**config.mk**
```make
export PLATFORM = ihp-sg13g2
export DESIGN_NAME = data_frame_tx
export DESIGN_NICKNAME = d
export VERILOG_FILES = /design/src/rtl/data_frame_tx.sv
export SDC_FILE = /design/constraint.sdc
export NUM_CORES = 1
export LEC_CHECK = 0
export ABC_AREA = 1
export BUFFER_PORTS_ARGS = -buffer_cell sg13g2_buf_2
export CAP_MARGIN = 0
export CORE_ASPECT_RATIO = 1.75
export CORE_UTILIZATION = 61
export CTS_CLUSTER_DIAMETER = 50
export DETAILED_ROUTE_END_ITERATION = 10
export PLACE_DENSITY = 0.82
export SETUP_SLACK_MARGIN = 0.3
export SYNTH_ARGS = -nofsm -noshare
export SYNTH_HDL_FRONTEND = slang
export SYNTH_SLANG_ARGS = --single-unit
```
**constraint.sdc**
```tcl
create_clock -name CLK_30MHz -period 1.3 [get_ports CLK_30MHz]
set_input_delay 0.26 -clock CLK_30MHz [delete_from_list [all_inputs] [get_ports CLK_30MHz]]
set_output_delay 0.26 -clock CLK_30MHz [all_outputs]
set_load 0.01 [all_outputs]
```
**src/rtl/data_frame_tx.sv**
```systemverilog
// Serial frame transmitter: a small word FIFO feeds a preamble / data / gap
// framer. Words go out MSB first at one bit per clock.
module data_frame_tx #(
    parameter int PRE_LEN     = 10,
    parameter int FRAME_WORDS = 720,
    parameter int GAP_LEN     = 16,
    parameter int FIFO_DEPTH  = 8,
    parameter int START_LEVEL = 4
) (
    input  logic       CLK_30MHz,
    input  logic       RST,
    input  logic       WR_VALID,
    input  logic [9:0] WR_DATA,
    output logic       WR_READY,
    input  logic       CLR_ERR,
    output logic       DOUT,
    output logic       BUSY,
    output logic       FRAME_DONE,
    output logic       UNDERRUN
);

    localparam int AW = $clog2(FIFO_DEPTH);
    localparam int CW = AW + 1;
    localparam logic [CW-1:0] DEPTH_C   = CW'(FIFO_DEPTH);
    localparam logic [CW-1:0] START_C   = CW'(START_LEVEL);
    localparam logic [4:0]    PRE_LAST  = 5'(PRE_LEN - 1);
    localparam logic [4:0]    GAP_LAST  = 5'(GAP_LEN - 1);
    localparam logic [4:0]    BIT_LAST  = 5'd9;
    localparam logic [9:0]    WORD_LAST = 10'(FRAME_WORDS - 1);

    typedef enum logic [1:0] {
        S_IDLE = 2'd0,
        S_PRE  = 2'd1,
        S_DATA = 2'd2,
        S_GAP  = 2'd3
    } state_t;

    // FIFO storage and pointers
    logic [9:0]    mem_q [FIFO_DEPTH];
    logic [AW-1:0] wr_ptr_q, wr_ptr_d;
    logic [AW-1:0] rd_ptr_q, rd_ptr_d;
    logic [CW-1:0] count_q, count_d;
    logic          push, pop, fifo_empty;
    logic [9:0]    head;

    // Framer state
    state_t     state_q, state_d;
    logic [4:0] cnt_q, cnt_d;
    logic [9:0] word_q, word_d;
    logic [9:0] shift_q, shift_d;
    logic       dout_q, dout_d;
    logic       busy_q, busy_d;
    logic       done_q, done_d;
    logic       under_q, under_d;
    logic       pop_req, under_ev;

    assign WR_READY   = (count_q != DEPTH_C);
    assign fifo_empty = (count_q == '0);
    assign push       = WR_VALID & WR_READY;
    assign pop        = pop_req & ~fifo_empty;
    assign head       = mem_q[rd_ptr_q];

    assign DOUT       = dout_q;
    assign BUSY       = busy_q;
    assign FRAME_DONE = done_q;
    assign UNDERRUN   = under_q;

    // FIFO pointer and occupancy update; push and pop together leave occupancy unchanged
    always_comb begin
        wr_ptr_d = wr_ptr_q;
        rd_ptr_d = rd_ptr_q;
        count_d  = count_q;
        if (push) begin
            wr_ptr_d = wr_ptr_q + AW'(1);
        end
        if (pop) begin
            rd_ptr_d = rd_ptr_q + AW'(1);
        end
        case ({push, pop})
            2'b10:   count_d = count_q + CW'(1);
            2'b01:   count_d = count_q - CW'(1);
            default: count_d = count_q;
        endcase
    end

    // Framer next-state: one state per output bit, word fetched on the last bit of the previous slot
    always_comb begin
        state_d  = state_q;
        cnt_d    = cnt_q;
        word_d   = word_q;
        shift_d  = shift_q;
        pop_req  = 1'b0;
        under_ev = 1'b0;
        done_d   = 1'b0;
        case (state_q)
            S_IDLE: begin
                if (count_q >= START_C) begin
                    state_d = S_PRE;
                    cnt_d   = '0;
                end
            end
            S_PRE: begin
                if (cnt_q == PRE_LAST) begin
                    pop_req = 1'b1;
                    state_d = S_DATA;
                    cnt_d   = '0;
                    word_d  = '0;
                end else begin
                    cnt_d = cnt_q + 5'd1;
                end
            end
            S_DATA: begin
                shift_d = {shift_q[8:0], 1'b0};
                if (cnt_q == BIT_LAST) begin
                    cnt_d = '0;
                    if (word_q == WORD_LAST) begin
                        state_d = S_GAP;
                    end else begin
                        pop_req = 1'b1;
                        word_d  = word_q + 10'd1;
                    end
                end else begin
                    cnt_d = cnt_q + 5'd1;
                end
            end
            S_GAP: begin
                if (cnt_q == GAP_LAST) begin
                    state_d = S_IDLE;
                    cnt_d   = '0;
                    done_d  = 1'b1;
                end else begin
                    cnt_d = cnt_q + 5'd1;
                end
            end
            default: state_d = S_IDLE;
        endcase
        // An empty FIFO at fetch time sends a zero word so the frame keeps its length
        if (pop_req) begin
            if (fifo_empty) begin
                shift_d  = '0;
                under_ev = 1'b1;
            end else begin
                shift_d = head;
            end
        end
        under_d = under_ev | (under_q & ~CLR_ERR);
        dout_d  = (state_d == S_PRE) | ((state_d == S_DATA) & shift_d[9]);
        busy_d  = (state_d != S_IDLE);
    end

    // FIFO word storage
    always_ff @(posedge CLK_30MHz) begin
        if (push) begin
            mem_q[wr_ptr_q] <= WR_DATA;
        end
    end

    // Control registers with synchronous reset; the shift register carries data only
    always_ff @(posedge CLK_30MHz) begin
        if (RST) begin
            state_q  <= S_IDLE;
            cnt_q    <= '0;
            word_q   <= '0;
            dout_q   <= 1'b0;
            busy_q   <= 1'b0;
            done_q   <= 1'b0;
            under_q  <= 1'b0;
            wr_ptr_q <= '0;
            rd_ptr_q <= '0;
            count_q  <= '0;
        end else begin
            state_q  <= state_d;
            cnt_q    <= cnt_d;
            word_q   <= word_d;
            dout_q   <= dout_d;
            busy_q   <= busy_d;
            done_q   <= done_d;
            under_q  <= under_d;
            wr_ptr_q <= wr_ptr_d;
            rd_ptr_q <= rd_ptr_d;
            count_q  <= count_d;
        end
        shift_q <= shift_d;
    end

endmodule

```
After elaboration in Yosys (flattened, before gate mapping)
Memories as Yosys holds them, arrays and structs flattened. A register that Yosys moved wholly into a read port is not among the register bits.
Cells that the tools add are included.
{"block": "word_totals", "ff_bits": 41, "ramBits": 80, "in_bits": 14, "wordCells": 82, "memories": 1}
{"memory": "mem_q", "depth": 8, "width": 10, "rd": 1, "rd_ports_with_merged_regs": 1, "wr": 1, "line_no": "39", "rtl": "logic [9:0] mem_q [FIFO_DEPTH];"}
{"block": "op_classes", "n_addsub": 6, "magnitude_cmp": 1, "eq_ne": 15, "mux": 29, "n_bitwise": 9, "reduce_logical": 9}
{"operator": "two-way mux 10 bit", "count": 6}
{"operator": "one-hot mux 10 bit (2 select lines)", "count": 1}
{"operator": "two-way mux 5 bit", "count": 3}
{"operator": "one-hot mux 5 bit (3 select lines)", "count": 1}
{"operator": "adder 10 x 1 -> 10 bit, second input constant", "count": 1}
{"operator": "equality test 10 bit, second input constant", "count": 1}
{"operator": "equality test 5 x 4 -> 1 bit, second input constant", "count": 2}
{"operator": "two-way mux 2 bit", "count": 5}
{"operator": "equality test 2 bit, second input constant", "count": 4}
{"operator": "two-way mux 1 bit", "count": 8}
{"operator": "!= test 2 bit, second input constant", "count": 4}
{"operator": "one-hot mux 2 bit (4 select lines)", "count": 1}
{"operator": "one-hot mux 4 bit (2 select lines)", "count": 1}
{"operator": "nonzero test 2 bit", "count": 4}
{"operator": "adder 3 x 1 -> 3 bit, second input constant", "count": 2}
{"operator": "equality test 2 x 1 -> 1 bit, second input constant", "count": 3}
{"operator": "two-way mux 3 bit", "count": 2}
{"operator": "adder 5 x 1 -> 5 bit, second input constant", "count": 1}
{"operator": "adder 4 x 1 -> 4 bit, second input constant", "count": 1}
{"operator": "bitwise AND 1 bit", "count": 4}
{"operator": "greater-or-equal comparator 4 x 3 -> 1 bit, second input constant", "count": 1}
{"operator": "zero test 4 bit", "count": 1}
{"operator": "!= test 4 bit, second input constant", "count": 1}
{"operator": "AND reduction 4 bit", "count": 1}
{"operator": "other kinds (6)", "count": 10}

Depth between registers and ports, before layout
Gate-level depths: netlist (run 1).
{"block": "logic_depth", "depth_word": 7, "depth_mapped": 14, "ltp_nobuf": 13}

Worst setup path after synthesis (run 1)
Ideal clock, no wire load.
{"block": "synth_timing", "path_type": "reg2reg", "start": "register word_q[0]", "end": "register count_q[3]", "t_arrival_ns": 1.000, "setup_slack_ns": 0.179, "path_stages_with_launch": 13, "n_path_buf": 1, "synth_period_minus_slack_ns": 1.121, "cell_sequence": "dfrbpq_1 nand2_2 nor3_2 nand2_2 nand2_2 nand2_2 nand3_1 buf_2 nand2_1 nand2_1 nand2_1 nand2_1 nor2b_1"}
{"block": "synth_between", "elab_chain_len": 7, "elab_cells_between_ends": 9, "cone_classes": "eq/ne: 3; mux: 4; bitwise: 1; reduce/logical: 1"}
{"element": "start, declared", "line_no": "49", "rtl": "logic [9:0] word_q, word_d;"}
{"element": "start signal, assigned", "line_no": "174", "rtl": "word_q <= word_d;"}
{"element": "equality test 10 bit (*)", "line_no": "116", "rtl": "if (word_q == WORD_LAST) begin"}
{"element": "two-way mux 1 bit (*)", "line_no": "116"}
{"element": "two-way mux 1 bit (*)", "line_no": "114", "rtl": "if (cnt_q == BIT_LAST) begin"}
{"element": "one-hot mux 1 bit (2 select lines) (*)", "line_no": "95", "rtl": "case (state_q)"}
{"element": "bitwise AND 1 bit (*)", "line_no": "60", "rtl": "assign pop = pop_req & ~fifo_empty;"}
{"element": "equality test 2 x 1 -> 1 bit / equality test 2 bit (equally long branches)", "line_no": "79", "rtl": "case ({push, pop})"}
{"element": "one-hot mux 4 bit (2 select lines) / nonzero test 2 bit (equally long branches)"}
{"element": "end signal, assigned", "line_no": "181", "rtl": "count_q <= count_d;"}
{"element": "end, declared", "line_no": "42", "rtl": "logic [CW-1:0] count_q, count_d;"}
Every way passes the cells marked *; elsewhere a longest branch is shown, timed or not.
A chain may end at the register's enable or synchronous reset.

Worst setup path in the final report (run 1)
{"block": "layout_timing", "start": "register cnt_q[4]", "end": "register count_q[1]"}
{"block": "layout_between", "elab_chain_len": 6, "elab_cells_between_ends": 9, "cone_classes": "eq/ne: 3; mux: 4; bitwise: 1; reduce/logical: 1"}
{"element": "start, declared", "line_no": "48", "rtl": "logic [4:0] cnt_q, cnt_d;"}
{"element": "start signal, assigned", "line_no": "173", "rtl": "cnt_q <= cnt_d;"}
{"element": "equality test 5 x 4 -> 1 bit (*)", "line_no": "103, 114"}
{"element": "two-way mux 1 bit, on equally long branches", "line_no": "114, 103"}
{"element": "one-hot mux 1 bit (2 select lines) (*)", "line_no": "95"}
{"element": "bitwise AND 1 bit (*)", "line_no": "60"}
{"element": "equality test 2 x 1 -> 1 bit / equality test 2 bit (equally long branches)", "line_no": "79"}
{"element": "one-hot mux 4 bit (2 select lines) / nonzero test 2 bit (equally long branches)"}
Marks and branches as above.

==> flow_summary.toml, run 1 <==
[status]
status = "finished with violations"
violations = "fanout limit, setup timing"

[critical_path]
crit_chain = "inv_2 > nand3_1 > buf_4 > nor3_2 > nand2_2 > nand2_2 > nand3_1 > buf_1 > buf_2 > a22oi_1 > nand2_1 > nand2_1 > nor2_1"
critPathMaxStageDelay_ps = 180
worstPathRequired_ps = 1550
crit_type = "flop to flop"
start_kind = "flop"
slowest_stage = "dfrbpq_2"
cp.arrival_ps = 1710
crit_path_end_kind = "flop"
cp_max_fo = 3

[place]
dpl_cell_area_sq_um = 12140
pre_cts_slack_ps = -73.12
dp.cells = 867
dpl.hpwl_um = 15670
portBuffers = 18
gp_congestion = 0.4489

[finish]
nets = 991
layout_commonest_cell = "o21ai_1"
drive_gt1_frac = 0.2620
antenna_cells = 0
layout.cells.non_filler = 981
mostFrequentLayoutCells = "138 x o21ai_1, 124 x tiehi, 111 x dfrbpq_1"
syn2layout_area_growth_pct = 41.40
postLayoutCoreUtil = 0.8781
final_area_sq_um = 15240

[route]
route.vias.total = 6657
drc = 0
drt_iter0_markers = 753
via_per_inst = 6.786
dr_wl_metal3_um = 9540
wl_metal4_um = 5165
ant_nets = 0
wl_per_cell_um = 31.00
wl_um = 30410
wl_metal2_um = 15700
first_pass_iters = 5
topRoutingLayerUsed = "Metal5"

[global_routing]
grt_pass1_wl_um = 37000
grt_max_degree = 17
grt_remaining_overflow = 0
grtUsageTotal = 0.1166
antenna_found_initial = 0
grt_pass1_vias = 5561

[sta]
worstMarginPinSlew_ps = 248.1
max_slew_margin = 0.9010
period_needed_ps = 1458
hold_ws_ps = 65.78
rsz0062_at_grt = "yes"
hold_violations = 0
clock-skew-final_ps = 7.970
fin_ws_ps = -158.2
drv_fanout = 1
period_share = 1.122
fmax_mhz = 685.8
drv_slew = 0
setup_violations = 39

[clock_network]
cts-root-buf = "buf_8"
htreeDepth = 5
clkLatencyLatePin_ps = 370
clock_sinks = 124
holdBufCountCts = 0
cts_made_buffers = 49
clockBufferDepth = 3
clkTransAtPathRegs_ps = 30
cts_tree = "built"

[logic_synthesis]
yosysWarningCount = 1
yosysTopAreaCellShare = 0.5635
synth_seq_cells = 124
synth_cell_types = 26
synth_area_leader_cell = "dfrbpq_1"
avgSynthCellArea_sq_um = 15.42
ys_top_cells_by_area = "dfrbpq_1 56%, o21ai_1 12%, nand2_1 8.9%, a21oi_1 5.9%, inv_1 3.7%"
syn_inst = 699
syn_area_sq_um = 10780
ys_seq_area_frac = 0.5635

[power]
vdd_drop_max_mv = 18.59
powerDensity_nw_per_um2 = 786.5
power.leakage_uw = 0.2927

[floorplan]
ioPinCount = 19
die_h_um = 210.9
core_sq_um = 17360
die_w_um = 135.5
start_util = 0.6210
rows = 46
taps = 0
die-area_sq_um = 28570

[worst_hold_path]
hold_class = "input port to flop"

[run]
maxCapViolCount = 0
==> sequential cells by signal (all words and copies together) (netlist names), 2 cells and up, named ones only <==
signal    cells
cnt_q         5
count_q       4
mem_q        80
rd_ptr_q      3
shift_q      10
state_q       2
word_q       10
wr_ptr_q      3
==> routing by layer <==
metal	up-vias	track usage
Metal1	2846	-
Metal2	3176	0.3405
Metal3	625	0.1296
Metal4	10	0.01843
Metal5	-	0
==> Yosys cell counts, drive strengths merged <==
cell	count
a22oi	3
inv	78
nand2b	23
tiehi	1
and3	1
nor2	25
nor2b	8
xnor2	1
a221oi	3
nor3	15
o21ai	138
and2	1
nand3	27
a21oi	70
nand2	140
nand4	3
nor4	1
buf	37
dfrbpq	124
==> worst max-delay path, delay by kind of cell (launching register included) <==
| family | cells | cell delay [ps] |
|---|---|---|
| AND/OR/NAND/NOR | 8 | 680 |
| buffers and inverters | 4 | 330 |
| flip-flops | 1 | 180 |
| AO/OA/AOI/OAI | 1 | 140 |
==> final timing paths <==
kind | from | endpoint | cells past startpoint | slack [ps]
worst max-delay path | cnt_q[4] | count_q[1] | 13 | -160
worst max register to register | cnt_q[4] | count_q[1] | 13 | -160
worst min-delay path | WR_DATA[8] | mem_q[0][8] | 3 | 70
worst min register to register | mem_q[5][5] | mem_q[5][5] | 2 | 290
==> logic make-up after synthesis <==
logic type,Yosys count,synth area share
compound gates,214,0.1821
buf+inv,115,0.06883
flops,124,0.5635
other cells,1,0.0006732
xor+xnor,1,0.001346
simple gates,244,0.1836
==> area by class of cell <==
cell class	instances	area (sq um)
clock inverters	4	21.77
fillers	458	2116
repair buffers	141	1905
tie cells	124	899.9
clock buffers	51	1519
inverters	78	480.8
flip-flops and latches	124	6098
multi-input cells	459	4320
==> report_power, final <==
group          internal (uW)  switching [uW]  total, uW
registers               5720             175       5900
logic                    329             513        842
clock network           3670            1580       5250
==> through the flow <==
step | setup TNS (ps) | power [uW]
floorplan | 0 | 6284
global placement | 0 | 6439
detailed placement | -93.47 | 6482
CTS | 0 | 11650
global route | -4765 | 12240
finish | -1622 | 11990
==> repair_timing <==
item                                    CTS  global route
gates resized for setup                  80           108
setup buffers                            40            19
endpoints found under the setup margin  120           123
pin swaps                                22            23
Power figures use the tool's default switching activity.
==> inputs of run 2 (changes only) <==
--- a/config.mk
+++ b/config.mk
@@ -9,10 +9,9 @@
 export BUFFER_PORTS_ARGS = -buffer_cell sg13g2_buf_2
 export CAP_MARGIN = 0
 export CORE_ASPECT_RATIO = 1.75
-export CORE_UTILIZATION = 61
+export CORE_UTILIZATION = 30
 export CTS_CLUSTER_DIAMETER = 50
 export DETAILED_ROUTE_END_ITERATION = 10
-export PLACE_DENSITY = 0.82
 export SETUP_SLACK_MARGIN = 0.3
 export SYNTH_ARGS = -nofsm -noshare
 export SYNTH_HDL_FRONTEND = slang
==> run 2 against run 1 <==
Effect of this change: the run ends with fanout limit unresolved; largest cell class unchanged; global-route usage shrank 5.6 points; highest routed layer is now Metal4; clock power down 3%; maximum frequency up 14%; clock skew down 1.8 ps; die area grew 78%; critical path type unchanged; register-to-register slack better by 180 ps; core utilization is 43 points lower; total power is 1.5% lower; first-iteration DRC count down 45%; cell count rose by 2.4%; critical path depth is 2 lower; cell area up 3.8%; critical endpoint is now DOUT.
==> flow_summary.toml, run 2 (synthesis gave the netlist of run 1 again) <==
[status]
status = "finished with violations"
violations = "fanout limit"

[floorplan]
rows = 65
start_util = 0.3068
die_w_um = 178.3
core_sq_um = 35140
taps = 0
ioPinCount = 19
die_h_um = 285.8
die-area_sq_um = 50950

[critical_path]
setup.worst_path.start = "cnt_q[2]"
crit_type = "flop to flop"
crit_chain = "inv_2 > nand3_1 > nor3_2 > nand2_2 > nand2_2 > nand2_2 > inv_4 > o21ai_1 > o21ai_1 > nand2_1 > a21oi_1"
slowest_stage = "dfrbpq_2"
critPathMaxStageDelay_ps = 180
cp_max_fo = 4
worstPathRequired_ps = 1540
cp.arrival_ps = 1510
rrSetupSlack_ps = 30
crit_path_end_kind = "flop"
r2r-start = "cnt_q[2]"
cp_common_cell = "nand2_2"
start_kind = "flop"

[sta]
worstMarginPinSlew_ps = 241.5
drv_slew = 0
period_share = 0.9798
fmax_mhz = 785.1
fin_ws_ps = 26.32
setup_violations = 0
max_slew_margin = 0.9037
fin_tns_setup_ps = 0
clock-skew-final_ps = 6.135
drv_fanout = 1
hold_violations = 0
period_needed_ps = 1274
rsz0062_at_grt = "yes"

[run]
maxCapViolCount = 0

[route]
ant_nets = 0
wl_um = 22800
wl_per_cell_um = 22.69
route.vias.total = 5631
first_pass_iters = 5
drt_iter0_markers = 416
drc = 0
via_per_inst = 5.603

[global_routing]
grtUsageTotal = 0.06018
grt_max_degree = 17
grt_remaining_overflow = 0
grt_pass1_vias = 5216
grt_pass1_wl_um = 34470
antenna_found_initial = 0

[clock_network]
clkTransAtPathRegs_ps = 20
cts_tree = "built"
cts_made_buffers = 49
clockBufferDepth = 3
htreeDepth = 5
clkLatencyLatePin_ps = 370
cts-root-buf = "buf_8"
clock_sinks = 124

[place]
dpl.hpwl_um = 15340
gp_congestion = 0.4355
portBuffers = 18
dp.cells = 873
pre_cts_slack_ps = 39.35
dpl_cell_area_sq_um = 12200

[finish]
final_area_sq_um = 15830
top_register = "mem_q"
nets = 1016
largest_reg_flops = 80
antenna_cells = 0
syn2layout_area_growth_pct = 46.84
postLayoutCoreUtil = 0.4504
layout.cells.non_filler = 1005
mostFrequentLayoutCells = "138 x o21ai_1, 124 x tiehi, 111 x dfrbpq_1"
drive_gt1_frac = 0.2856
top_regs = "mem_q x80, shift_q x10, word_q x10"
layout_commonest_cell = "o21ai_1"

[power]
power.share.combinational = 0.070
p_seq_frac = 0.497
vdd_drop_max_mv = 17.28
pwr-share-clk = 0.433
p_switching_uw = 2047
power.leakage_uw = 1.336
intPower_uw = 9760
switching_share = 0.1734
powerDensity_nw_per_um2 = 745.9

[worst_hold_path]
hold_start = "WR_DATA[8]"
hold_class = "input port to flop"
## run 2: power by group through the flow
stage / sequential, uW / clock, uW / combinational, uW
2_1_floorplan: 5850 / 0 / 433
3_3_place_gp: 5870 / 0 / 582
3_5_place_dp: 5880 / 0 / 595
4_1_cts: 5850 / 5150 / 708
5_1_grt: 5890 / 5350 / 920
6_report: 5870 / 5110 / 823
## run 2: critical path, delay by kind of cell (launching register included)
family | cells | cell delay, ps
simple gates | 6 | 640
compound gates | 3 | 260
flops | 1 | 180
buf+inv | 2 | 90
## run 2: layout make-up
type	count	area (sq um)
repair buffers	166	2446
multi-input cells	459	4376
clock inverters	4	21.77
flip-flops and latches	124	6098
fillers	2028	19310
tie cells	124	899.9
inverters	78	477.2
clock buffers	50	1511
## run 2: metal layers
metal,wire (um),global-route usage,up-vias
Metal5,0,0,-
Metal4,1476,0.002940,0
Metal3,6964,0.06641,203
Metal2,14360,0.1834,2526
Metal1,-,-,2902
## run 2: path summary, 6_finish.rpt
check | end | cells after the start
worst max-delay path | DOUT | 11
worst min-delay path | mem_q[0][8] | 3
worst max register to register | DOUT | 11
worst min register to register | mem_q[5][5] | 2
## run 2: timing repair
action,4_1_cts,5_1_grt
setup buffers,65,13
hold buffers,0,0
pin swaps,27,31
endpoints found under the setup margin,121,123
resized for setup,146,86
## run 2: per-stage QoR
stage / hold WS, ps / power, uW
final: 67.23 / 11810
after global routing: 38.79 / 12170
after CTS: 41.69 / 11710
after detailed placement: 277.5 / 6475
after global placement: 270.3 / 6457
after floorplan: 257.1 / 6284
==> inputs of run 3 (changes only) <==
--- a/config.mk
+++ b/config.mk
@@ -6,12 +6,13 @@
 export NUM_CORES = 1
 export LEC_CHECK = 0
 export ABC_AREA = 1
-export BUFFER_PORTS_ARGS = -buffer_cell sg13g2_buf_2
+export BUFFER_PORTS_ARGS = -buffer_cell sg13g2_buf_1
 export CAP_MARGIN = 0
 export CORE_ASPECT_RATIO = 1.75
 export CORE_UTILIZATION = 30
 export CTS_CLUSTER_DIAMETER = 50
 export DETAILED_ROUTE_END_ITERATION = 10
+export HOLD_SLACK_MARGIN = 0.06
 export SETUP_SLACK_MARGIN = 0.3
 export SYNTH_ARGS = -nofsm -noshare
 export SYNTH_HDL_FRONTEND = slang
==> run 3 against run 2 <==
Effect of this change: the run still ends with fanout limit unresolved; non-clock buffer count increased by 3; sequential cell count is the same; clock power barely moved; via count fell by 0.37%; register-to-register slack about the same; cell area grew 0.23%; largest power group unchanged.
==> flow_summary.toml, run 3 (synthesis gave the netlist of run 1 again) <==
[route]
first_pass_iters = 5
route.vias.total = 5610
drc = 0
wl_per_cell_um = 22.67
drt_iter0_markers = 434
ant_nets = 0
wl_um = 22850
via_per_inst = 5.565

[power]
pwr-share-clk = 0.436
powerDensity_nw_per_um2 = 741.7
p_switching_uw = 2048
p_seq_frac = 0.499
intPower_uw = 9720
switching_share = 0.1740
vdd_drop_max_mv = 12.45
power.share.combinational = 0.065
power.leakage_uw = 1.330

[global_routing]
antenna_found_initial = 0
grt_pass1_vias = 5298
grtUsageTotal = 0.05929
grt_remaining_overflow = 0
grt_pass1_wl_um = 34420
grt_max_degree = 17

[finish]
antenna_cells = 0
final_area_sq_um = 15870
largest_reg_flops = 80
top_register = "mem_q"
seqCellArea_sq_um = 6098
drive_gt1_frac = 0.2688
syn2layout_area_growth_pct = 47.17
multiInputGateArea_sq_um = 4345
top_regs = "mem_q x80, shift_q x10, word_q x10"
nFillCells = 2035
mostFrequentLayoutCells = "138 x o21ai_1, 124 x tiehi, 111 x dfrbpq_1"
nets = 1019
layout.cells.non_filler = 1008
layout_commonest_cell = "o21ai_1"

[clock_network]
clockBufferDepth = 3
cts_tree = "built"
cts_made_buffers = 49
clkLatencyLatePin_ps = 370
cts-root-buf = "buf_8"
clock_sinks = 124
clkTransAtPathRegs_ps = 20
htreeDepth = 5

[sta]
rsz0062_at_grt = "yes"
clock-skew-final_ps = 8.120
fmax_mhz = 776.0
worstMarginPinSlew_ps = 250.1
period_needed_ps = 1289
period_share = 0.9913
setup_violations = 0
drv_fanout = 1
max_slew_margin = 0.9003
drv_slew = 0
hold_violations = 0

[floorplan]
die_w_um = 178.3
rows = 65
start_util = 0.3068
ioPinCount = 19
core_sq_um = 35140
die-area_sq_um = 50950
taps = 0
die_h_um = 285.8

[critical_path]
cp_top_family = "simple AND/OR/NAND/NOR gates"
cp.arrival_ps = 1530
crit_path_end_kind = "flop"
cp_num_buf_inv = 1
cp_max_fo = 4
start_kind = "flop"
crit_chain = "nand2_2 > nor3_2 > nand2_2 > nand2_2 > nand2_2 > nand2_2 > buf_8 > nand3_1 > a21oi_1 > nor3_1"
cp_common_cell = "nand2_2"
crit_type = "flop to flop"
worstPathRequired_ps = 1540
critPathMaxStageDelay_ps = 180
slowest_stage = "dfrbpq_2"

[place]
dpl.hpwl_um = 15540
dp.cells = 880
dpl_cell_area_sq_um = 12250
portBuffers = 18
gp_congestion = 0.4355

[worst_hold_path]
hold_class = "input port to flop"

[status]
status = "finished with violations"
violations = "fanout limit"

[run]
maxCapViolCount = 0
-- run 3: cell count changes in the layout (fill, tap and decap cells not counted), moves of 4 or more --
cell	delta
buf_2	-9
dlygate4sd3_1	+4
buf_1	+11
buf_4	-4
-- run 3: power by group through the flow --
stage,sequential [uW],combinational (uW),clock [uW]
6_report,5870,769,5130
5_1_grt,5900,859,5350
4_1_cts,5850,670,5140
3_5_place_dp,5880,593,0
3_3_place_gp,5880,583,0
2_1_floorplan,5850,433,0
-- run 3: cell type report --
class                   count  share of cell area
inverters                  78             0.02973
flip-flops and latches    124              0.3843
tie cells                 124             0.05672
multi-input cells         459              0.2739
repair buffers            169              0.1587
clock buffers              50             0.09525
clock inverters             4            0.001372
-- run 3: path summary, 6_finish.rpt --
| path | startpoint | end | slack [ps] | depth (start not counted) |
|---|---|---|---|---|
| hold reg to reg | rd_ptr_q[2] | rd_ptr_q[2] | 280 | 1 |
| setup reg to reg | word_q[0] | count_q[2] | 10 | 10 |
| hold / removal | WR_DATA[6] | mem_q[0][6] | 70 | 3 |
| setup / recovery | word_q[0] | count_q[2] | 10 | 10 |
-- run 3: per-stage QoR --
stage	power, uW	setup TNS, ps	hold WS (ps)	setup slack, ps	utilization
after global placement	6462	0	270.4	4.484	0.3485
after floorplan	6284	0	257.1	183.9	-
after global routing	12110	-494.2	60.00	-88.25	0.4515
after CTS	11670	0	62.91	70.75	0.4214
after detailed placement	6477	-3.719	277.0	-3.719	0.3485
final	11770	0	72.47	11.38	0.4515
-- run 3: layer usage --
layer	track usage	vias up	part of all wire	wire (um)
Metal4	0.003027	0	0.061	1388
Metal3	0.06579	191	0.30	6820
Metal1	-	2898	-	-
Metal5	0	-	0	0
Metal2	0.1801	2521	0.64	14650
-- run 3: worst register-to-register path, stage delays in order (launching register included) --
cell	delay, ps
dfrbpq_2	180
nand2_2	60
nor3_2	170
nand2_2	110
nand2_2	60
nand2_2	100
nand2_2	90
buf_8	100
nand3_1	100
a21oi_1	130
nor3_1	60
-- run 3: what timing repair did --
action	4_1_cts	5_1_grt
endpoints found under the setup margin	120	121
hold buffers	3	1
hold endpoints to repair	3	1
gates resized for setup	117	116
pin swaps	28	38
setup buffers	47	23
